This run uses the ASAP7 PDK with modified .lib files. The gates' delay, capacitance and power values were changed, so the results differ from those of the original ASAP7. The other PDK files (.lef, .gds, wire RC) are unchanged.

## config.mk

```make
export PLATFORM = asap7
export DESIGN_NAME = flash_boot_copier
export DESIGN_NICKNAME = d
export VERILOG_FILES = /design/src/rtl/flash_pkg.sv /design/src/rtl/flash_boot_copier.sv
export SDC_FILE = /design/constraint.sdc
export NUM_CORES = 1
export LEC_CHECK = 0
export BC_NLDM_LIB_FILES = /design/modified/asap7sc7p5t_AO_RVT_FF_nldm_211120.lib /design/modified/asap7sc7p5t_INVBUF_RVT_FF_nldm_220122.lib /design/modified/asap7sc7p5t_OA_RVT_FF_nldm_211120.lib /design/modified/asap7sc7p5t_SIMPLE_RVT_FF_nldm_211120.lib /design/modified/asap7sc7p5t_SEQ_RVT_FF_nldm_220123.lib
export BUFFER_PORTS_ARGS = -buffer_cell BUFx2_ASAP7_75t_R
export CAP_MARGIN = 15
export CORE_UTILIZATION = 55
export CORNER = BC
export DETAILED_ROUTE_END_ITERATION = 16
export PLACE_DENSITY = 0.77
export SYNTH_ARGS = -nofsm -noshare
export SYNTH_HDL_FRONTEND = slang
export SYNTH_SLANG_ARGS = --single-unit
```

## constraint.sdc

```tcl
# times in ps, capacitances in fF
create_clock -name clk -period 475 [get_ports clk]
set_input_delay 23.75 -clock clk [delete_from_list [all_inputs] [get_ports clk]]
set_output_delay 23.75 -clock clk [all_outputs]
set_load 1 [all_outputs]
```

## src/rtl/flash_pkg.sv

```systemverilog
// Shared types and constants for the flash boot copier.
package flash_pkg;

    typedef enum logic [2:0] {
        ST_IDLE,
        ST_ISSUE,
        ST_CAPTURE,
        ST_WRITE,
        ST_DONE,
        ST_ERR
    } copier_state_t;

    localparam int FLASH_BYTES = 16384;
    localparam int WORD_BYTES  = 4;
    localparam int FLASH_WORDS = 4096;
    // Width of a byte offset inside the flash window.
    localparam int WIN_W       = $clog2(FLASH_BYTES);

    // Limit a requested word count to the largest copy the window allows.
    function automatic logic [12:0] clamp_count(input logic [12:0] wc, input int max_words);
        logic [12:0] result;
        if (int'({19'b0, wc}) > max_words) begin
            result = 13'(max_words);
        end else begin
            result = wc;
        end
        return result;
    endfunction

endpackage

```

## src/rtl/flash_boot_copier.sv

```systemverilog
// Copies a block of words from the flash word port into the instruction RAM,
// accumulating a checksum and aborting with an error if flash stops answering.
module flash_boot_copier
    import flash_pkg::*;
#(
    parameter logic [31:0] SRC_BASE  = 32'h0000_0000,
    parameter logic [31:0] DST_BASE  = 32'h0000_0000,
    parameter int          MAX_WORDS = FLASH_WORDS,
    parameter int          TIMEOUT   = 16
) (
    input  logic        clk,
    input  logic        rst,
    input  logic        start,
    input  logic [12:0] word_count,
    output logic [31:0] flash_address,
    output logic [31:0] flash_data_in,
    output logic        flash_write_enable,
    input  logic [31:0] flash_data_out,
    input  logic        flash_ready,
    output logic [31:0] ram_address,
    output logic [31:0] ram_wdata,
    output logic        ram_we,
    output logic        busy,
    output logic        done,
    output logic        error,
    output logic [31:0] checksum,
    output logic [12:0] words_copied
);

    localparam int WAIT_W = $clog2(TIMEOUT + 1);

    copier_state_t     state_q, state_d;
    logic [12:0]       n_q, n_d;
    logic [WIN_W-1:0]  src_off_q, src_off_d;
    logic [31:0]       dst_q, dst_d;
    logic [31:0]       flash_addr_q, flash_addr_d;
    logic [31:0]       wdata_q, wdata_d;
    logic [31:0]       checksum_q, checksum_d;
    logic [12:0]       words_q, words_d;
    logic [WAIT_W-1:0] wait_q, wait_d;

    logic              start_ok;
    logic [12:0]       n_new;
    logic [12:0]       words_inc;
    logic [WIN_W-1:0]  src_off_inc;
    logic [WAIT_W-1:0] wait_inc;

    // The source address wraps inside the flash window; the upper base bits are kept.
    function automatic logic [31:0] src_addr(input logic [WIN_W-1:0] off);
        logic [WIN_W-1:0] low;
        low = SRC_BASE[WIN_W-1:0] + off;
        return {SRC_BASE[31:WIN_W], low};
    endfunction

    assign start_ok    = start && (state_q == ST_IDLE || state_q == ST_DONE || state_q == ST_ERR);
    assign n_new       = clamp_count(word_count, MAX_WORDS);
    assign words_inc   = words_q + 13'd1;
    assign src_off_inc = src_off_q + WIN_W'(WORD_BYTES);
    assign wait_inc    = wait_q + WAIT_W'(1);

    // State register and datapath registers.
    always_ff @(posedge clk) begin
        if (rst) begin
            state_q      <= ST_IDLE;
            n_q          <= '0;
            src_off_q    <= '0;
            dst_q        <= '0;
            flash_addr_q <= '0;
            wdata_q      <= '0;
            checksum_q   <= '0;
            words_q      <= '0;
            wait_q       <= '0;
        end else begin
            state_q      <= state_d;
            n_q          <= n_d;
            src_off_q    <= src_off_d;
            dst_q        <= dst_d;
            flash_addr_q <= flash_addr_d;
            wdata_q      <= wdata_d;
            checksum_q   <= checksum_d;
            words_q      <= words_d;
            wait_q       <= wait_d;
        end
    end

    // Next-state and datapath updates for the copy sequence.
    always_comb begin
        state_d      = state_q;
        n_d          = n_q;
        src_off_d    = src_off_q;
        dst_d        = dst_q;
        flash_addr_d = flash_addr_q;
        wdata_d      = wdata_q;
        checksum_d   = checksum_q;
        words_d      = words_q;
        wait_d       = wait_q;

        case (state_q)
            ST_IDLE, ST_DONE, ST_ERR: begin
                if (start_ok) begin
                    n_d        = n_new;
                    checksum_d = '0;
                    words_d    = '0;
                    src_off_d  = '0;
                    dst_d      = DST_BASE;
                    if (n_new == 13'd0) begin
                        state_d = ST_DONE;
                    end else begin
                        state_d      = ST_ISSUE;
                        flash_addr_d = src_addr('0);
                    end
                end else if (state_q == ST_DONE) begin
                    state_d = ST_IDLE;
                end
            end
            ST_ISSUE: begin
                wait_d  = '0;
                state_d = ST_CAPTURE;
            end
            ST_CAPTURE: begin
                if (flash_ready) begin
                    wdata_d = flash_data_out;
                    state_d = ST_WRITE;
                end else begin
                    wait_d = wait_inc;
                    if (wait_inc == WAIT_W'(TIMEOUT)) begin
                        state_d = ST_ERR;
                    end
                end
            end
            ST_WRITE: begin
                checksum_d = checksum_q + wdata_q;
                words_d    = words_inc;
                src_off_d  = src_off_inc;
                dst_d      = dst_q + 32'(WORD_BYTES);
                if (words_inc == n_q) begin
                    state_d = ST_DONE;
                end else begin
                    state_d      = ST_ISSUE;
                    flash_addr_d = src_addr(src_off_inc);
                end
            end
            default: begin
                state_d = ST_IDLE;
            end
        endcase
    end

    assign flash_address      = flash_addr_q;
    assign flash_data_in      = 32'h0;
    assign flash_write_enable = 1'b0;
    assign ram_address        = dst_q;
    assign ram_wdata          = wdata_q;
    assign ram_we             = (state_q == ST_WRITE);
    assign busy               = (state_q == ST_ISSUE) || (state_q == ST_CAPTURE) || (state_q == ST_WRITE);
    assign done               = (state_q == ST_DONE);
    assign error              = (state_q == ST_ERR);
    assign checksum           = checksum_q;
    assign words_copied       = words_q;

endmodule

```

## asap7_excerpts/config.mk

```make
# From asap7/config.mk (excerpt)
# A value set with ?= is a default, which the design's own settings replace.
export DONT_USE_CELLS          = *x1p*_ASAP7* *xp*_ASAP7*
export DONT_USE_CELLS          += SDF* ICG*
export PLACE_DENSITY ?= 0.60
export MIN_ROUTING_LAYER       ?= M2
export MIN_CLK_ROUTING_LAYER   ?= M4
export MAX_ROUTING_LAYER       ?= M7
```

## asap7_excerpts/tech.lef

```lef
# From asap7/lef/asap7_tech_1x_201209.lef (excerpt)
LAYER M1
  TYPE ROUTING ;
  DIRECTION VERTICAL ;
  PITCH 0.036 ;
  WIDTH 0.018 ;
END M1
LAYER M2
  TYPE ROUTING ;
  DIRECTION HORIZONTAL ;
  WIDTH 0.018 ;
  PITCH 0.045 0.036 ;
END M2
LAYER M3
  TYPE ROUTING ;
  DIRECTION VERTICAL ;
  PITCH 0.036 ;
  WIDTH 0.018 ;
END M3
LAYER M4
  TYPE ROUTING ;
  DIRECTION HORIZONTAL ;
  PITCH 0.048 ;
  WIDTH 0.024 ;
END M4
LAYER M5
  TYPE ROUTING ;
  DIRECTION VERTICAL ;
  PITCH 0.048 ;
  WIDTH 0.024 ;
END M5
LAYER M6
  TYPE ROUTING ;
  DIRECTION HORIZONTAL ;
  PITCH 0.064 ;
  WIDTH 0.032 ;
END M6
LAYER M7
  TYPE ROUTING ;
  DIRECTION VERTICAL ;
  PITCH 0.064 ;
  WIDTH 0.032 ;
  TYPE ROUTING ;
  DIRECTION VERTICAL ;
END M7
# From asap7/lef/asap7sc7p5t_28_R_1x_220121a.lef (excerpt)
SITE asap7sc7p5t
  CLASS CORE ;
  SIZE 0.054 BY 0.270 ;
END asap7sc7p5t
```

## asap7_excerpts/setRC.tcl

```tcl
# From asap7/setRC.tcl (excerpt)
# Resistance in kohm and capacitance in fF, per um of wire. Final timing uses extracted values instead.
set_layer_rc -layer M2 -resistance 4.62311E-02 -capacitance 1.84542E-01
set_layer_rc -layer M3 -resistance 3.63251E-02 -capacitance 1.53955E-01
set_layer_rc -layer M4 -resistance 2.03083E-02 -capacitance 1.89434E-01
set_layer_rc -layer M5 -resistance 1.93005E-02 -capacitance 1.71593E-01
set_layer_rc -layer M6 -resistance 1.18619E-02 -capacitance 1.76146E-01
set_layer_rc -layer M7 -resistance 1.25311E-02 -capacitance 1.47030E-01
set_wire_rc -signal -resistance 3.23151E-02 -capacitance 1.73323E-01
set_wire_rc -clock -resistance 5.13971E-02 -capacitance 1.44549E-01
```

## asap7_excerpts/modified/cells.lib

```liberty
/* modified .lib: these are not the original PDK's values */
/* Excerpt of the modified library that the flow read. Cells: for some kinds of gate, the type with
   the most instances after synthesis (run 1). It also covers part of the worst setup path after
   synthesis (run 1). Some of that path's arcs have their delay table, with only the index points
   near the path's slews and loads. Of an arc's conditions, only those that set its delay on the
   path are kept. Further tables are examples, with their first few index points only. Units and
   nominal conditions, the same in each file, are given once. Everything else is left out. */
/* /design/modified/asap7sc7p5t_AO_RVT_FF_nldm_211120.lib (modified) */
library (asap7sc7p5t_AO_RVT_FF_nldm_211120) {
  delay_model : table_lookup;
  capacitive_load_unit (1,ff);
  leakage_power_unit : "1pW";
  time_unit : "1ps";
  voltage_unit : "1V";
  input_threshold_pct_fall : 50;
  input_threshold_pct_rise : 50;
  nom_voltage : 0.77;
  output_threshold_pct_fall : 50;
  output_threshold_pct_rise : 50;
  slew_lower_threshold_pct_fall : 10;
  slew_lower_threshold_pct_rise : 10;
  slew_upper_threshold_pct_fall : 90;
  slew_upper_threshold_pct_rise : 90;
  lu_table_template (delay_template_7x7_x1) {
    variable_1 : input_net_transition;
    variable_2 : total_output_net_capacitance;
  }
  cell (AO21x1_ASAP7_75t_R) {
    area : 0.08748;
    leakage_power () {
      value : 122.202;
    }
    pin (Y) {
      direction : output;
      function : "(A1 * A2) + (B)";
    }
    pin (A1) {
      direction : input;
      capacitance : 0.545607;
      rise_capacitance : 0.545607;
      fall_capacitance : 0.538205;
    }
    pin (A2) {
      direction : input;
      capacitance : 0.558072;
      rise_capacitance : 0.558072;
      fall_capacitance : 0.557921;
    }
    pin (B) {
      direction : input;
      capacitance : 0.558327;
      rise_capacitance : 0.5516;
      fall_capacitance : 0.558327;
    }
  }
  cell (AO221x1_ASAP7_75t_R) {
    area : 0.1458;
    pin (Y) {
      direction : output;
      function : "(A1 * A2) + (B1 * B2) + (C)";
      timing () {
        related_pin : "A1";
        timing_sense : positive_unate;
        timing_type : combinational;
        when : "(A2 * !B1 * !B2 * !C)";
        cell_rise (delay_template_7x7_x1) {
          index_1 ("20, 40, 80");
          index_2 ("0.72, 1.44");
          values ( \
            "24.7521, 27.3498", \
            "29.9882, 32.6312", \
            "37.2343, 39.8901" \
          );
        }
      }
    }
    pin (A1) {
      direction : input;
      capacitance : 0.46147;
      rise_capacitance : 0.454854;
      fall_capacitance : 0.46147;
    }
    pin (A2) {
      direction : input;
      capacitance : 0.431387;
      rise_capacitance : 0.428884;
      fall_capacitance : 0.431387;
    }
    pin (B1) {
      direction : input;
      capacitance : 0.501983;
      rise_capacitance : 0.50197;
      fall_capacitance : 0.501983;
    }
    pin (B2) {
      direction : input;
      capacitance : 0.473076;
      rise_capacitance : 0.473076;
      fall_capacitance : 0.46861;
    }
    pin (C) {
      direction : input;
      capacitance : 0.470283;
      rise_capacitance : 0.463485;
      fall_capacitance : 0.470283;
    }
  }
}
/* /design/modified/asap7sc7p5t_INVBUF_RVT_FF_nldm_220122.lib (modified) */
library (asap7sc7p5t_INVBUF_RVT_FF_nldm_211120) {
  lu_table_template (delay_template_7x7_x1) {
    variable_1 : input_net_transition;
    variable_2 : total_output_net_capacitance;
  }
  power_lut_template (power_template_7x7_x1) {
    variable_1 : input_transition_time;
    variable_2 : total_output_net_capacitance;
  }
  cell (BUFx2_ASAP7_75t_R) {
    area : 0.0729;
    leakage_power () {
      value : 179.176;
    }
    pin (Y) {
      direction : output;
      function : "A";
      timing () {
        related_pin : "A";
        timing_sense : positive_unate;
        timing_type : combinational;
        cell_rise (delay_template_7x7_x1) {
          index_1 ("5, 10");
          index_2 ("1.44, 2.88, 5.76");
          values ( \
            "16.5546, 19.5381, 24.8285", \
            "18.5437, 21.5197, 26.8133" \
          );
        }
      }
      internal_power () {
        related_pin : "A";
        rise_power (power_template_7x7_x1) {
          index_1 ("5, 10");
          index_2 ("1.44, 2.88, 5.76");
          values ( \
            "0.225307, 0.235589, 0.246502", \
            "0.218563, 0.227516, 0.237905" \
          );
        }
      }
    }
    pin (A) {
      direction : input;
      capacitance : 0.669369;
      rise_capacitance : 0.669369;
      fall_capacitance : 0.668979;
    }
  }
  cell (INVx1_ASAP7_75t_R) {
    area : 0.04374;
    leakage_power () {
      value : 95.8916;
    }
    pin (Y) {
      direction : output;
      function : "!A";
      timing () {
        related_pin : "A";
        timing_sense : negative_unate;
        timing_type : combinational;
        cell_rise (delay_template_7x7_x1) {
          index_1 ("20, 40, 80");
          index_2 ("2.88, 5.76");
          values ( \
            "16.878, 24.8618", \
            "22.5127, 32.139", \
            "30.3041, 43.2635" \
          );
        }
      }
    }
    pin (A) {
      direction : input;
      capacitance : 0.793111;
      rise_capacitance : 0.793066;
      fall_capacitance : 0.793111;
    }
  }
}
/* /design/modified/asap7sc7p5t_OA_RVT_FF_nldm_211120.lib (modified) */
library (asap7sc7p5t_OA_RVT_FF_nldm_211120) {
  lu_table_template (delay_template_7x7_x1) {
    variable_1 : input_net_transition;
    variable_2 : total_output_net_capacitance;
  }
  cell (OA211x2_ASAP7_75t_R) {
    area : 0.11664;
    leakage_power () {
      value : 303.241;
    }
    pin (Y) {
      direction : output;
      function : "(A1 * B * C) + (A2 * B * C)";
    }
    pin (A1) {
      direction : input;
      capacitance : 0.514108;
      rise_capacitance : 0.509807;
      fall_capacitance : 0.514108;
    }
    pin (A2) {
      direction : input;
      capacitance : 0.541898;
      rise_capacitance : 0.541564;
      fall_capacitance : 0.541898;
    }
    pin (B) {
      direction : input;
      capacitance : 0.415166;
      rise_capacitance : 0.415166;
      fall_capacitance : 0.408776;
    }
    pin (C) {
      direction : input;
      capacitance : 0.424898;
      rise_capacitance : 0.424898;
      fall_capacitance : 0.417185;
    }
  }
  cell (OA31x2_ASAP7_75t_R) {
    area : 0.2187;
    pin (Y) {
      direction : output;
      function : "(A1 * B1) + (A2 * B1) + (A3 * B1)";
      timing () {
        related_pin : "A1";
        timing_sense : positive_unate;
        timing_type : combinational;
        cell_rise (delay_template_7x7_x1) {
          index_1 ("10, 20");
          index_2 ("1.44, 2.88");
          values ( \
            "23.718, 26.6869", \
            "26.8549, 29.8093" \
          );
        }
      }
    }
    pin (A1) {
      direction : input;
      capacitance : 0.928016;
      rise_capacitance : 0.910794;
      fall_capacitance : 0.928016;
    }
    pin (A2) {
      direction : input;
      capacitance : 0.932108;
      rise_capacitance : 0.916991;
      fall_capacitance : 0.932108;
    }
    pin (A3) {
      direction : input;
      capacitance : 1.10076;
      rise_capacitance : 1.10076;
      fall_capacitance : 1.09925;
    }
    pin (B1) {
      direction : input;
      capacitance : 0.528356;
      rise_capacitance : 0.528356;
      fall_capacitance : 0.521208;
    }
  }
}
/* /design/modified/asap7sc7p5t_SIMPLE_RVT_FF_nldm_211120.lib (modified) */
library (asap7sc7p5t_SIMPLE_RVT_FF_nldm_250407) {
  lu_table_template (delay_template_7x7) {
    variable_1 : input_net_transition;
    variable_2 : total_output_net_capacitance;
  }
  power_lut_template (power_template_7x7) {
    variable_1 : input_transition_time;
    variable_2 : total_output_net_capacitance;
  }
  cell (AND2x2_ASAP7_75t_R) {
    area : 0.08748;
    cell_leakage_power : 249.493;
    leakage_power () {
      value : 249.493;
    }
    pin (Y) {
      direction : output;
      function : "(A * B)";
    }
    pin (A) {
      direction : input;
      capacitance : 0.508974;
      rise_capacitance : 0.508974;
      fall_capacitance : 0.498812;
    }
    pin (B) {
      direction : input;
      capacitance : 0.51931;
      rise_capacitance : 0.518525;
      fall_capacitance : 0.51931;
    }
  }
  cell (AND3x1_ASAP7_75t_R) {
    area : 0.08748;
    pin (Y) {
      direction : output;
      function : "(A * B * C)";
      timing () {
        related_pin : "C";
        timing_sense : positive_unate;
        timing_type : combinational;
        cell_rise (delay_template_7x7) {
          index_1 ("10, 20");
          index_2 ("0.72, 1.44, 2.88");
          values ( \
            "21.3648, 24.4852, 29.8307", \
            "22.8031, 25.9339, 31.2938" \
          );
        }
      }
    }
    pin (A) {
      direction : input;
      capacitance : 0.58799;
      rise_capacitance : 0.58718;
      fall_capacitance : 0.58799;
    }
    pin (B) {
      direction : input;
      capacitance : 0.551202;
      rise_capacitance : 0.551202;
      fall_capacitance : 0.541148;
    }
    pin (C) {
      direction : input;
      capacitance : 0.580875;
      rise_capacitance : 0.580875;
      fall_capacitance : 0.57013;
    }
  }
  cell (FAx1_ASAP7_75t_R) {
    area : 0.20412;
    pin (CON) {
      direction : output;
      function : "(!A * !B) + (!A * !CI) + (!B * !CI)";
      timing () {
        related_pin : "B";
        timing_sense : negative_unate;
        timing_type : combinational;
        when : "(A * !CI)";
        cell_fall (delay_template_7x7) {
          index_1 ("10, 20, 40");
          index_2 ("1.44, 2.88");
          values ( \
            "29.4287, 39.8969", \
            "34.6026, 45.1644", \
            "43.545, 55.666" \
          );
        }
      }
    }
    pin (SN) {
      direction : output;
      function : "(A * B * !CI) + (A * !B * CI) + (!A * B * CI) + (!A * !B * !CI)";
    }
    pin (A) {
      direction : input;
      capacitance : 2.12501;
      rise_capacitance : 2.12501;
      fall_capacitance : 2.12306;
    }
    pin (B) {
      direction : input;
      capacitance : 2.33166;
      rise_capacitance : 2.32826;
      fall_capacitance : 2.33166;
    }
    pin (CI) {
      direction : input;
      capacitance : 1.71734;
      rise_capacitance : 1.715;
      fall_capacitance : 1.71734;
    }
  }
  cell (MAJx2_ASAP7_75t_R) {
    area : 0.13122;
    cell_leakage_power : 287.271;
    leakage_power () {
      value : 287.271;
    }
    pin (Y) {
      direction : output;
      function : "(A * B) + (A * C) + (B * C)";
    }
    pin (A) {
      direction : input;
      capacitance : 0.686493;
      rise_capacitance : 0.686493;
      fall_capacitance : 0.686174;
    }
    pin (B) {
      direction : input;
      capacitance : 1.30073;
      rise_capacitance : 1.28924;
      fall_capacitance : 1.30073;
    }
    pin (C) {
      direction : input;
      capacitance : 1.12014;
      rise_capacitance : 1.11749;
      fall_capacitance : 1.12014;
    }
  }
  cell (NAND2x1_ASAP7_75t_R) {
    area : 0.08748;
    cell_leakage_power : 195.701;
    leakage_power () {
      value : 195.701;
    }
    pin (Y) {
      direction : output;
      function : "(!A) + (!B)";
      timing () {
        related_pin : "A";
        timing_sense : negative_unate;
        timing_type : combinational;
        cell_rise (delay_template_7x7) {
          index_1 ("5, 10");
          index_2 ("0.72, 1.44");
          values ( \
            "11.6324, 14.6358", \
            "14.091, 17.1123" \
          );
        }
      }
    }
    pin (A) {
      direction : input;
      capacitance : 0.971082;
      rise_capacitance : 0.971082;
      fall_capacitance : 0.940779;
    }
    pin (B) {
      direction : input;
      capacitance : 0.972495;
      rise_capacitance : 0.971046;
      fall_capacitance : 0.972495;
    }
  }
  cell (NOR2x1_ASAP7_75t_R) {
    area : 0.08748;
    cell_leakage_power : 73.8554;
    leakage_power () {
      value : 73.8554;
    }
    pin (Y) {
      direction : output;
      function : "(!A * !B)";
      timing () {
        related_pin : "A";
        timing_sense : negative_unate;
        timing_type : combinational;
        cell_rise (delay_template_7x7) {
          index_1 ("5, 10, 20");
          index_2 ("0.72, 1.44, 2.88");
          values ( \
            "9.47291, 12.1103, 17.2688", \
            "11.1745, 13.896, 19.0803", \
            "13.3666, 16.6115, 22.372" \
          );
        }
      }
    }
    pin (A) {
      direction : input;
      capacitance : 1.10033;
      rise_capacitance : 1.06328;
      fall_capacitance : 1.10033;
    }
    pin (B) {
      direction : input;
      capacitance : 1.11523;
      rise_capacitance : 1.11523;
      fall_capacitance : 1.11325;
    }
  }
  cell (OR3x1_ASAP7_75t_R) {
    area : 0.08748;
    cell_leakage_power : 187.841;
    leakage_power () {
      value : 187.841;
    }
    pin (Y) {
      direction : output;
      function : "(A) + (B) + (C)";
      timing () {
        related_pin : "A";
        timing_sense : positive_unate;
        timing_type : combinational;
        cell_rise (delay_template_7x7) {
          index_1 ("5, 10, 20");
          index_2 ("0.72, 1.44, 2.88");
          values ( \
            "10.6845, 12.9107, 17.0834", \
            "12.1897, 14.4187, 18.5994", \
            "14.2456, 16.5067, 20.7446" \
          );
        }
      }
      internal_power () {
        related_pin : "C";
        rise_power (power_template_7x7) {
          index_1 ("5, 10, 20");
          index_2 ("0.72, 1.44, 2.88");
          values ( \
            "0.252049, 0.260298, 0.267068", \
            "0.245775, 0.252334, 0.260102", \
            "0.239889, 0.245754, 0.252983" \
          );
        }
      }
    }
    pin (A) {
      direction : input;
      capacitance : 0.725601;
      rise_capacitance : 0.725601;
      fall_capacitance : 0.724238;
    }
    pin (B) {
      direction : input;
      capacitance : 0.680638;
      rise_capacitance : 0.667621;
      fall_capacitance : 0.680638;
    }
    pin (C) {
      direction : input;
      capacitance : 0.717357;
      rise_capacitance : 0.702811;
      fall_capacitance : 0.717357;
    }
  }
  cell (TIELOx1_ASAP7_75t_R) {
    area : 0.04374;
    cell_leakage_power : 2.61614;
    leakage_power () {
      value : 2.61614;
    }
    pin (L) {
      direction : output;
      function : "0";
    }
  }
  cell (XNOR2x2_ASAP7_75t_R) {
    area : 0.16038;
    pin (Y) {
      direction : output;
      function : "(A * B) + (!A * !B)";
      timing () {
        related_pin : "B";
        timing_sense : non_unate;
        timing_type : combinational;
        cell_rise (delay_template_7x7) {
          index_1 ("10, 20");
          index_2 ("1.44, 2.88");
          values ( \
            "35.8842, 39.6233", \
            "40.2308, 43.9675" \
          );
        }
      }
    }
    pin (A) {
      direction : input;
      capacitance : 1.04977;
      rise_capacitance : 1.04356;
      fall_capacitance : 1.04977;
    }
    pin (B) {
      direction : input;
      capacitance : 0.98391;
      rise_capacitance : 0.98391;
      fall_capacitance : 0.89067;
    }
  }
  cell (XOR2x2_ASAP7_75t_R) {
    area : 0.16038;
    cell_leakage_power : 395.877;
    leakage_power () {
      value : 395.877;
    }
    pin (Y) {
      direction : output;
      function : "(A * !B) + (!A * B)";
    }
    pin (A) {
      direction : input;
      capacitance : 0.965951;
      rise_capacitance : 0.891157;
      fall_capacitance : 0.965951;
    }
    pin (B) {
      direction : input;
      capacitance : 1.04929;
      rise_capacitance : 1.04929;
      fall_capacitance : 1.04294;
    }
  }
}
/* /design/modified/asap7sc7p5t_SEQ_RVT_FF_nldm_220123.lib (modified) */
library (asap7sc7p5t_SEQ_RVT_FF_nldm_220123) {
  lu_table_template (delay_template_7x7) {
    variable_1 : input_net_transition;
    variable_2 : total_output_net_capacitance;
  }
  power_lut_template (passive_power_template_7x1) {
    variable_1 : input_transition_time;
  }
  cell (DFFHQNx1_ASAP7_75t_R) {
    area : 0.2916;
    leakage_power () {
      value : 360.168;
    }
    pin (QN) {
      direction : output;
      function : "IQN";
      timing () {
        related_pin : "CLK";
        timing_sense : non_unate;
        timing_type : rising_edge;
        cell_fall (delay_template_7x7) {
          index_1 ("5, 10");
          index_2 ("2.88, 5.76");
          values ( \
            "56.5291, 68.5787", \
            "58.6092, 70.6574" \
          );
        }
      }
    }
    pin (CLK) {
      direction : input;
      capacitance : 0.464589;
      rise_capacitance : 0.46053;
      fall_capacitance : 0.464589;
      internal_power () {
        when : "(!D * !QN)";
        fall_power (passive_power_template_7x1) {
          index_1 ("5, 10, 20");
          values ( \
            "0.671543, 0.666122, 0.661298" \
          );
        }
      }
    }
    pin (D) {
      direction : input;
      capacitance : 0.553001;
      rise_capacitance : 0.553001;
      fall_capacitance : 0.551138;
    }
    ff (IQN,IQNN) {
      clocked_on : "CLK";
      next_state : "!D";
    }
  }
}
```

Results with the modified .lib:
Use of the excerpt's cells after synthesis (run 1)
instances and area
  cell                           count  area of all instances (µm²)
  INVx1                          160    6.998
  DFFHQNx1                       152    44.323
  BUFx2                          132    9.623
  OR3x1                          92     8.048
  NAND2x1                        74     6.474
  AO21x1                         72     6.299
  NOR2x1                         66     5.774
  AND2x2                         62     5.424
  OA211x2                        61     7.115
  AND3x1                         58     5.074
  XOR2x2                         35     5.613
  XNOR2x2                        34     5.453
  AO221x1                        15     2.187
  MAJx2                          15     1.968
  OA31x2                         13     2.843
  FAx1                           1      0.204
  TIELOx1                        1      0.044
  types not in the excerpt (22)  344    39.585
  all cells                      1387   163.048

Cell delays on the worst setup path before layout (run 1)
OpenSTA, ideal clock, no wires.

start of the path
  path kind = register -> register
  clock arrival at the launching flip-flop = 0.0 ps

arcs
  cell      arc        edge in and out  input transition (ps)  fanout  load capacitance (fF)  arc delay (ps)  output arrival (ps)
  DFFHQNx1  CLK -> QN  rise -> fall     0.0                    5       3.58                   57.4            57.4
  INVx1     A -> Y     fall -> rise     38.1                   2       3.33                   23.5            80.8
  FAx1      B -> CON   rise -> fall     29.8                   2       2.01                   43.5            124.3
  MAJx2     C -> Y     fall -> fall     56.5                   1       1.12                   51.3            175.6
  MAJx2     C -> Y     fall -> fall     16.5                   3       2.64                   43.4            219.0
  OAI21x1   A1 -> Y    fall -> rise     22.1                   5       2.80                   19.4            238.4
  AO221x1   A1 -> Y    rise -> rise     26.1                   2       1.36                   28.7            267.1
  AND2x2    A -> Y     rise -> rise     13.8                   5       3.92                   24.5            291.5
  XNOR2x2   B -> Y     rise -> rise     18.8                   2       1.90                   40.9            332.4
  AND3x1    C -> Y     rise -> rise     18.3                   1       0.91                   23.4            355.8
  OA31x2    A1 -> Y    rise -> rise     12.8                   1       0.55                   22.8            378.5

end of the path
  arrival = 378.5 ps
  data required time = 454.4 ps
  slack = 75.8 ps

Results with the modified .lib:
==> results of run 1 <==
## sequential cells by signal, summed over array words and instances (netlist names)
register and flops:
state_q 3, n_q 13, src_off_q 12, words_copied 13, flash_address 12, checksum 32
ram_address 30, wait_q 5, ram_wdata 32
## through the flow
stage,setup WS [ps],util,total power [W],instances
finish,11.7,0.644,0.00157,1779
global route,5.42,0.644,0.00162,1779
CTS,22.0,0.643,0.00157,1773
detailed placement,57.1,0.591,0.00103,1614
global placement,60.7,0.591,0.00103,1614
floorplan,75.8,-,0.000968,1441
## layout by cell type (no fill, tap or decap), types with 13 or more instances in the layout
cell        n
NOR2x1     66
XOR2x2     35
BUFx10     16
INVx1     158
OA21x2     53
AND2x2     62
XNOR2x2    34
OR2x2      62
AO21x1     72
BUFx2     303
OR4x1      34
NAND2x1    74
AOI21x1    42
AND4x1     31
OA31x2     13
OAI21x1    31
MAJx2      15
DFFHQNx1  152
AO221x1    15
TIELOx1    55
OR3x1      91
OA211x2    61
AND3x1     58
## power groups by stage
stage | sequential [W] | clock, W | combinational (W)
after detailed placement | 0.000578 | 0 | 0.000455
final | 0.000561 | 0.000517 | 0.000494
after floorplan | 0.000549 | 0 | 0.000419
after global placement | 0.000578 | 0 | 0.000452
after global routing | 0.000564 | 0.000537 | 0.000517
after CTS | 0.000561 | 0.000522 | 0.000489
## critical path: stages (launching register included)
cell      delay [ps]
DFFHQNx1          81
INVx1             27
OR3x2             59
INVx2             84
BUFx3             51
BUFx2             27
## area by class of cell
type | count | share of cell area
clock buffers | 22 | 0.0250
clock inverters | 10 | 0.00658
inverters | 160 | 0.0373
multi-input cells | 940 | 0.541
flip-flops and latches | 152 | 0.235
well taps | 126 | 0.0195
tie cells | 55 | 0.0128
repair buffers | 314 | 0.122
## layer usage
metal / global-route usage / up-vias / part of all wire
M1: - / 5200 / -
M2: 0.274 / 7161 / 0.36
M3: 0.254 / 937 / 0.48
M4: 0.0442 / 167 / 0.12
M5: 0.0315 / 0 / 0.033
M6: 0 / 0 / 0
M7: 0 / - / 0
## synthesized netlist by cell type (13+ instances only)
library cell	n	share of area
AO21x1	72	0.039
BUFx2	132	0.059
AO221x1	15	0.013
AND4x1	31	0.019
OA31x2	13	0.017
MAJx2	15	0.012
XOR2x2	35	0.034
AOI21x1	42	0.030
OR3x1	92	0.049
OA21x2	53	0.033
XNOR2x2	34	0.033
OAI21x1	31	0.022
AND3x1	58	0.031
INVx1	160	0.043
NOR2x1	66	0.035
OR4x1	34	0.021
AND2x2	62	0.033
OA211x2	61	0.044
NAND2x1	74	0.040
DFFHQNx1	152	0.27
OR2x2	62	0.033
## final timing paths
kind	slack, ps	to	depth (start not counted)
worst max-delay path	12	ram_we	5
worst max register to register	54	checksum[20]	10
worst min-delay path	3	flash_address[7]	5
worst min register to register	58	flash_address[10]	2
## cell families after synthesis
logic type      Yosys count
compound gates          347
xor+xnor                 71
fa+ha+maj                16
buf+inv                 294
flops                   152
other cells               1
simple gates            506
## timing repair
action,in CTS,in global routing
hold endpoints to repair,69,6
hold buffers,127,6
setup buffers,0,0
==> impl_results.md, run 1 <==
* Total die area at 369 sq um
* Die Y at 19.2 um
* Netlist cell types at 39
* Max-cap violations at 0
* Clock-pin slew on the worst setup and hold paths at around 21 ps
* Core area at 292 sq um
* DRC Markers at 0
* M4 WL post-DR at 471 um
* Cell Area, Synth at ~160 sq um
* Post-detail-place hpwl at 2670 um
* LEAKAGE at 297 nW
* Largest family of logic cells by synthesized area: simple AND/OR/NAND/NOR gates
* Post-synth ARST share at 0
* M2 WL at 1370 um
* Seq/Total Area, Yosys at 0.272
* Worst hold slack at 3.01 ps
* WP data required at 451 ps
* Xor-xnor portion of the synthesized cell area at 0.0700
* Seq pwr share at 0.357
* Clock power frac at 0.329
* DR WL M3 at 1840 um
* I/O pin count at approximately 230
* TritonCTS Sinks at 152
* Number of global-route vias before repair at 12400
* Power density cells at 8360 mW/mm^2
* Nets@finish at around 1700
* Cell Area, Placed at approximately 170 sq um
* ANT cells at 0
* Tmin final at 463 ps
* Tcrit/Tclk final at 0.975
* Critical path startpoint category: flip-flop
* Resized Gates After CTS at 0
* Final setup viols at 0
* Global-route usage over all layers at 0.124
* Setup TNS at 0 ps
* Crit Path Max Fanout at 46
* Mapped Cells at 1387
* FF/Latch Area at 44.3 sq um
* Ys flop type: DFFHQNx1
* Initial DRC count at a little under 400
* Hold Startpoint: word_count[12]
* Row Count at 63
* Die width at 19.2 um
* Largest net degree at the start of global routing at 96
* Crit path capture type: output port
* R2r startpoint: checksum[1]
* WL per Instance at 2.14 um
* DR vias at 13500
* Layout Skew at 7.50 ps
* Worst ir drop on vdd at 3.07 mV
* Warning count from the yosys run at 1
* Clock Latency Late Sink at 91 ps
* DR vias/cell at 7.57
* Hold Vio Cnt, Final at 0
* Internal power at 0.00101 W
* Critical Path Source: state_q[2]
* Root Driver: BUFx4
* First-pass DRT Iterations at 4
* CTS tree: built
* CP arrival at 440 ps
* ANT nets after route at 0
* Slew margin rel. at 0.264
* Switching share of power at 0.358
* NetSw at 0.000563 W
* Area of the multi-input gates at 102 sq um
* Share of layout cells above drive strength 1 at 0.423
* Fillcell total at 1496
* Fraction of the mapped netlist area in adder cells at 0.0133
* Area grow syn2layout at 15.4%
* H-tree levels at 4
* Compound-cell area share of the yosys netlist at 0.256
* Comb power frac at 0.314
* Max Buffers Root-to-Sink at 2
* Inserted Clock Buffers at 17
* Simple-gate share of the synthesized area at 0.285
* Synth Register Bits at 152
* Design Area, Final at 188 sq um
* WL final at about 3800 um
* Number of buffers added on ports at 171
* Status: finished, final reports clean
* First-pass GRT wire length at 5980 um
* Hold WC Path Type: in -> reg
* Slew Limit Fails at 0
* F_max at 2.16 GHz
* Initial cell density of the core at 0.558
* Gpl congestion at ~0.6
* Worst slew pin tran at roughly 240 ps
* Crit path kind: reg -> out
* Avg Inst Size Synth at 0.118 sq um
* RSZ-0062 raised after global routing: false
* Total congestion overflow at 0
No activity file was read; power rests on OpenSTA's default activity.
==> inputs of run 2 (changes only) <==
--- a/config.mk
+++ b/config.mk
@@ -8,10 +8,10 @@
 export BC_NLDM_LIB_FILES = /design/modified/asap7sc7p5t_AO_RVT_FF_nldm_211120.lib /design/modified/asap7sc7p5t_INVBUF_RVT_FF_nldm_220122.lib /design/modified/asap7sc7p5t_OA_RVT_FF_nldm_211120.lib /design/modified/asap7sc7p5t_SIMPLE_RVT_FF_nldm_211120.lib /design/modified/asap7sc7p5t_SEQ_RVT_FF_nldm_220123.lib
 export BUFFER_PORTS_ARGS = -buffer_cell BUFx2_ASAP7_75t_R
 export CAP_MARGIN = 15
-export CORE_UTILIZATION = 55
+export CORE_UTILIZATION = 35
 export CORNER = BC
 export DETAILED_ROUTE_END_ITERATION = 16
-export PLACE_DENSITY = 0.77
+export PLACE_DENSITY = 0.53
 export SYNTH_ARGS = -nofsm -noshare
 export SYNTH_HDL_FRONTEND = slang
 export SYNTH_SLANG_ARGS = --single-unit
Results with the modified .lib:
==> run 2 against run 1 <==
  * Hold slack gained 4.9 ps
  * Register-to-register slack about the same
  * First-iteration DRC count fell by 24%
  * Clock skew decreased by 0.40 ps
  * Flip-flop and latch count stayed put
  * Clock-buffer cell count up 1
  * Largest power group is now clock
==> impl_results.md, run 2 (synthesis gave the netlist of run 1 again) <==
* Status: finished, final reports clean
* Critical Path Source: state_q[2]
* Clock power frac at 0.378
* Global-route usage over all layers at 0.0911
* First-pass GRT wire length at 6420 um
* Root Driver: BUFx8
* Post-detail-place hpwl at 3040 um
* Post-CTS setup buffer count at 0
* Gpl congestion at 0.563
* Core area at around 460 sq um
* Total congestion overflow at 0
* Inserted Clock Buffers at 17
* Slew Limit Fails at 0
* Worst ir drop on vdd at 4.16 mV
* Tmin final at approximately 430 ps
* DRC Markers at 0
* H-tree levels at 4
* Worst r2r dst: checksum[20]
* Power density cells at 8990 mW/mm^2
* Setup WS post-layout at between 40 and 50 ps
* M4 usage at 0.0344
* Fillcell total at 2401
* Resized Gates After CTS at 0
* ANT cells at 0
* Crit Path Max Fanout at 37
* F_max at 2.32 GHz
* Nets@finish at about 1700
* Total die area at 556 sq um
* Total power at 0.00170 W
* Row Count at just under 80
* Area of the multi-input gates at 102 sq um
* CP arrival at 408 ps
* WL final at approximately 4200 um
* Initial cell density of the core at 0.355
* WP data required at 451 ps
* Most frequent cells in the layout: 281 x BUFx2, 158 x INVx1, 152 x DFFHQNx1
* Comb power frac at 0.291
* Tcrit/Tclk final at 0.909
* LEAKAGE at 299 nW
* Final setup viols at 0
* CTS tree: built
* Most common cell after layout, fill and taps aside: BUFx2
* Hold WC Path Type: in -> reg
* I/O pin count at between 200 and 250
* RSZ-0062 raised after global routing: false
* Switching share of power at 0.346
* CP Capture Point: ram_we
* Area grow syn2layout at 16.1%
* Critical path startpoint category: flip-flop
* Share of layout cells above drive strength 1 at 0.417
* WL per Instance at 2.35 um
* DR vias/cell at approximately 7.4
* DR vias at 13200
* Die Y at 23.6 um
* Worst slew pin tran at 231 ps
* Crit path capture type: output port
* Max Buffers Root-to-Sink at 2
* TritonCTS Sinks at roughly 150
* CTS Hold Buffers Added at 111
* Global route hottest layer: M2
* R2r startpoint: checksum[1]
* Max-cap violations at 0
* First-pass DRT Iterations at 4
* ANT nets after route at 0
* Crit path kind: reg -> out
* Clock-pin slew on the worst setup and hold paths at 15 ps
* Final core occ at 0.412
* FF/Latch Area at roughly 44 sq um
* Clock Latency Late Sink at ~85 ps
* Reg2Reg Depth at 10
* NetSw at 0.000589 W
* GR Layer Usage M2 at 0.213
* Setup TNS at 0 ps
* Layout Skew at 7.10 ps
* R2R Setup Slk at 53 ps
* Initial DRC count at 300
* Seq pwr share at 0.330
* Number of global-route vias before repair at 12100
* M3 usage at 0.174
* Pre-CTS setup slack at 55.9 ps
* Slew margin rel. at 0.279
* Largest net degree at the start of global routing at 85
* Internal power at 0.00111 W
* Die width at approximately 24 um
* Hold Vio Cnt, Final at 0
* Number of buffers added on ports at 171
==> run 2: cell type report <==
| type | count | area share |
|---|---|---|
| Tie cell | 55 | 0.0127 |
| Timing Repair Buffer | 295 | 0.115 |
| Tap cell | 158 | 0.0243 |
| Multi-Input combinational cell | 940 | 0.538 |
| Clock buffer | 23 | 0.0336 |
| Clock inverter | 9 | 0.00478 |
| Inverter | 160 | 0.0371 |
| Sequential cell | 152 | 0.234 |
==> run 2: routing by layer <==
layer	vias up	wire [um]
M4	141	349
M7	-	0
M6	0	0
M1	5162	-
M5	2	134
M3	663	1940
M2	7265	1780
==> run 2: how the worst min path moves through the flow <==
stage / startpoint / end / slack [ps] / cells past startpoint
floorplan: flash_data_out[18] / ram_wdata[18] / 33 / 1
global placement: flash_data_out[18] / ram_wdata[18] / 47 / 2
detailed placement: flash_data_out[18] / ram_wdata[18] / 48 / 2
CTS: rst / ram_address[13] / 0.1 / 3
global route: flash_data_out[6] / ram_wdata[6] / 2 / 5
finish: flash_data_out[2] / ram_wdata[2] / 8 / 5
==> run 2: power by group through the flow <==
stage          sequential [W]  combinational, W  clock [W]
3_5_place_dp         0.000577          0.000469          0
5_1_grt              0.000565          0.000524   0.000672
4_1_cts              0.000562          0.000499   0.000654
3_3_place_gp         0.000577          0.000468          0
6_report             0.000562          0.000496   0.000644
2_1_floorplan        0.000549          0.000419          0
==> run 2: worst max-delay path, stage by stage, from the launching register on <==
cell and delay, ps:
DFFHQNx1 78, INVx1 25, OR3x2 54, INVx2 68, BUFx6f 45, BUFx2 26
==> run 2: through the flow <==
step                std cells  hold WS (ps)  cell area, sq um
CTS                      1792         0.134               189
global placement         1649          47.5               174
finish                   1792          7.90               189
global route             1792          2.18               189
detailed placement       1649          47.7               174
floorplan                1441          32.8               165
==> inputs of run 3 (changes only) <==
--- a/config.mk
+++ b/config.mk
@@ -12,6 +12,7 @@
 export CORNER = BC
 export DETAILED_ROUTE_END_ITERATION = 16
 export PLACE_DENSITY = 0.53
+export RECOVER_POWER = 25
 export SYNTH_ARGS = -nofsm -noshare
 export SYNTH_HDL_FRONTEND = slang
 export SYNTH_SLANG_ARGS = --single-unit
Results with the modified .lib:
==> run 3 against run 2 <==
  * Non-clock buffer count stayed put
  * Critical path depth stayed put
  * First-iteration DRC count is 9.7% higher
  * Clock skew is 0.22 ps higher
  * Total power hardly changed
  * Largest power group unchanged
  * Critical path type unchanged
  * Hold slack worse by 0.19 ps
  * Via count hardly changed
  * Sequential share of layout area hardly changed
  * Combinational power hardly changed
  * Setup slack worse by 0.083 ps
==> impl_results.md, run 3 (synthesis gave the netlist of run 1 again) <==
* Status: finished, final reports clean
* ANT cells at 0
* First-pass DRT Iterations at 4
* Initial cell density of the core at 0.355
* Fillcell total at 2403
* Worst path slowest cell: DFFHQNx1
* Die Y at ~24 um
* Clock Latency Late Sink at 85 ps
* Crit-path cells: INVx1 > OR3x2 > INVx2 > BUFx6f > BUFx2
* Worst slew pin tran at 231 ps
* First-pass GRT wire length at between 6000 and 7000 um
* R2R Setup Slk at 53 ps
* DRC Markers at 0
* Total die area at around 560 sq um
* Setup TNS at 0 ps
* Nets@finish at between 1500 and 2000
* Hold Vio Cnt, Final at 0
* Crit path capture type: output port
* Layout Skew at 7.31 ps
* Largest net degree at the start of global routing at 85
* Design Area, Final at 189 sq um
* Hold path depth at 5
* DR vias/cell at 7.39
* Total power at 0.00170 W
* R2r startpoint: checksum[1]
* F_max at between 2 and 2.5 GHz
* Share of layout cells above drive strength 1 at 0.417
* Total congestion overflow at 0
* Cell Area, Placed at ~170 sq um
* WL per Instance at approximately 2.3 um
* Hold Startpoint: flash_data_out[2]
* M4 WL post-DR at 348 um
* Tmin final at 432 ps
* H-tree levels at 4
* Worst ir drop on vdd at 4.14 mV
* WL final at about 4200 um
* Root Driver: BUFx8
* Tcrit/Tclk final at 0.909
* CP top delay family: buffers and inverters
* Crit path kind: reg -> out
* Crit path largest cell delay at 78 ps
* TritonCTS Sinks at 152
* Power density cells at 8990 mW/mm^2
* Final setup viols at 0
* Initial DRC count at 329
* Critical path startpoint category: flip-flop
* I/O pin count at 227
* Worst r2r dst: checksum[20]
* LEAKAGE at 298 nW
* DR vias at roughly 13000
* Reg2Reg Depth at 10
* Die width at between 20 and 25 um
* Crit Path Max Fanout at 37
* Clock-pin slew on the worst setup and hold paths at 15 ps
* CTS tree: built
* Slew Limit Fails at 0
* Number of buffers added on ports at 171
* Core area at roughly 460 sq um
* Number of global-route vias before repair at between 10000 and 15000
* Inserted Clock Buffers at 17
* Row Count at 79
* ANT nets after route at 0
* Max Buffers Root-to-Sink at 2
* M2 WL at 1780 um
* Hold WC Path Type: in -> reg
* Gpl congestion at around 0.56
* Area grow syn2layout at 16.0%
* Most common cell after layout, fill and taps aside: BUFx2
* Most frequent cells in the layout: 283 x BUFx2, 158 x INVx1, 152 x DFFHQNx1
* Hold endpoint: ram_wdata[2]
* Post-CTS setup buffer count at 0
* Global-route usage over all layers at 0.0911
* Post-detail-place hpwl at 3040 um
* WP data required at 451 ps
* Slew margin rel. at 0.278
* Max-cap violations at 0
* RSZ-0062 raised after global routing: false
* DR WL M3 at between 1500 and 2000 um
* CP arrival at ~410 ps
* Critical path buffer and inverter count at 4
==> run 3: cell count changes in the layout (fill, tap and decap cells not counted) <==
cell	before	now
BUFx2	281	283
BUFx3	13	11
==> run 3: worst max path at each step <==
| stage | cells past startpoint | end | slack (ps) | startpoint |
|---|---|---|---|---|
| finish | 5 | ram_we | 43 | state_q[2] |
| global route | 5 | ram_we | 23 | state_q[2] |
| CTS | 5 | ram_we | 43 | state_q[2] |
| detailed placement | 10 | checksum[20] | 56 | checksum[1] |
| global placement | 10 | checksum[20] | 59 | checksum[1] |
| floorplan | 10 | checksum[20] | 76 | checksum[1] |
==> run 3: what timing repair did <==
action,CTS,global route
gates resized for setup,0,0
hold buffers,111,0
endpoints found under the setup margin,0,0
endpoints found under the hold margin,55,0
==> run 3: worst register-to-register path: cells and delay by family, from the launching register on <==
| kind | cells | stage delay, ps |
|---|---|---|
| adders and majority gates | 3 | 143 |
| AOI/OAI and AO/OA | 3 | 83 |
| DFF | 1 | 65 |
| xor gates and xnor gates | 1 | 48 |
| and+or+nand+nor | 2 | 43 |
| buffers and inverters | 1 | 24 |
==> run 3: report_power, final <==
| part | internal [W] | switching, W | total (W) | leakage, nW |
|---|---|---|---|---|
| Combinational | 0.000214 | 0.000281 | 0.000495 | 223 |
| Clock | 0.000399 | 0.000245 | 0.000644 | 15.1 |
| Sequential | 0.000499 | 0.0000627 | 0.000562 | 59.8 |
==> run 3: per-stage QoR <==
step | setup WS [ps] | instances | hold slack, ps | utilization
after floorplan | 75.8 | 1441 | 32.8 | -
after global placement | 58.9 | 1649 | 47.5 | 0.378
after detailed placement | 55.9 | 1649 | 47.7 | 0.378
after CTS | 43.0 | 1792 | 0.134 | 0.412
after global routing | 22.6 | 1792 | 2.18 | 0.412
final | 43.1 | 1792 | 7.72 | 0.412
==> run 3: routing by layer <==
| metal | GRT usage | vias up |
|---|---|---|
| M7 | 0 | - |
| M6 | 0 | 0 |
| M5 | 0.0246 | 2 |
| M4 | 0.0344 | 140 |
| M3 | 0.174 | 664 |
| M2 | 0.213 | 7269 |
| M1 | - | 5162 |
==> run 3: final cells by class <==
class | count | area (sq um) | area share
tie | 55 | 2.41 | 0.0127
sequential | 152 | 44.3 | 0.234
clock buffer | 23 | 6.36 | 0.0336
clock inverter | 9 | 0.904 | 0.00478
multi-input combinational | 940 | 102 | 0.538
timing repair buffer | 295 | 21.7 | 0.115
tap | 158 | 4.61 | 0.0244
inverter | 160 | 7.03 | 0.0371
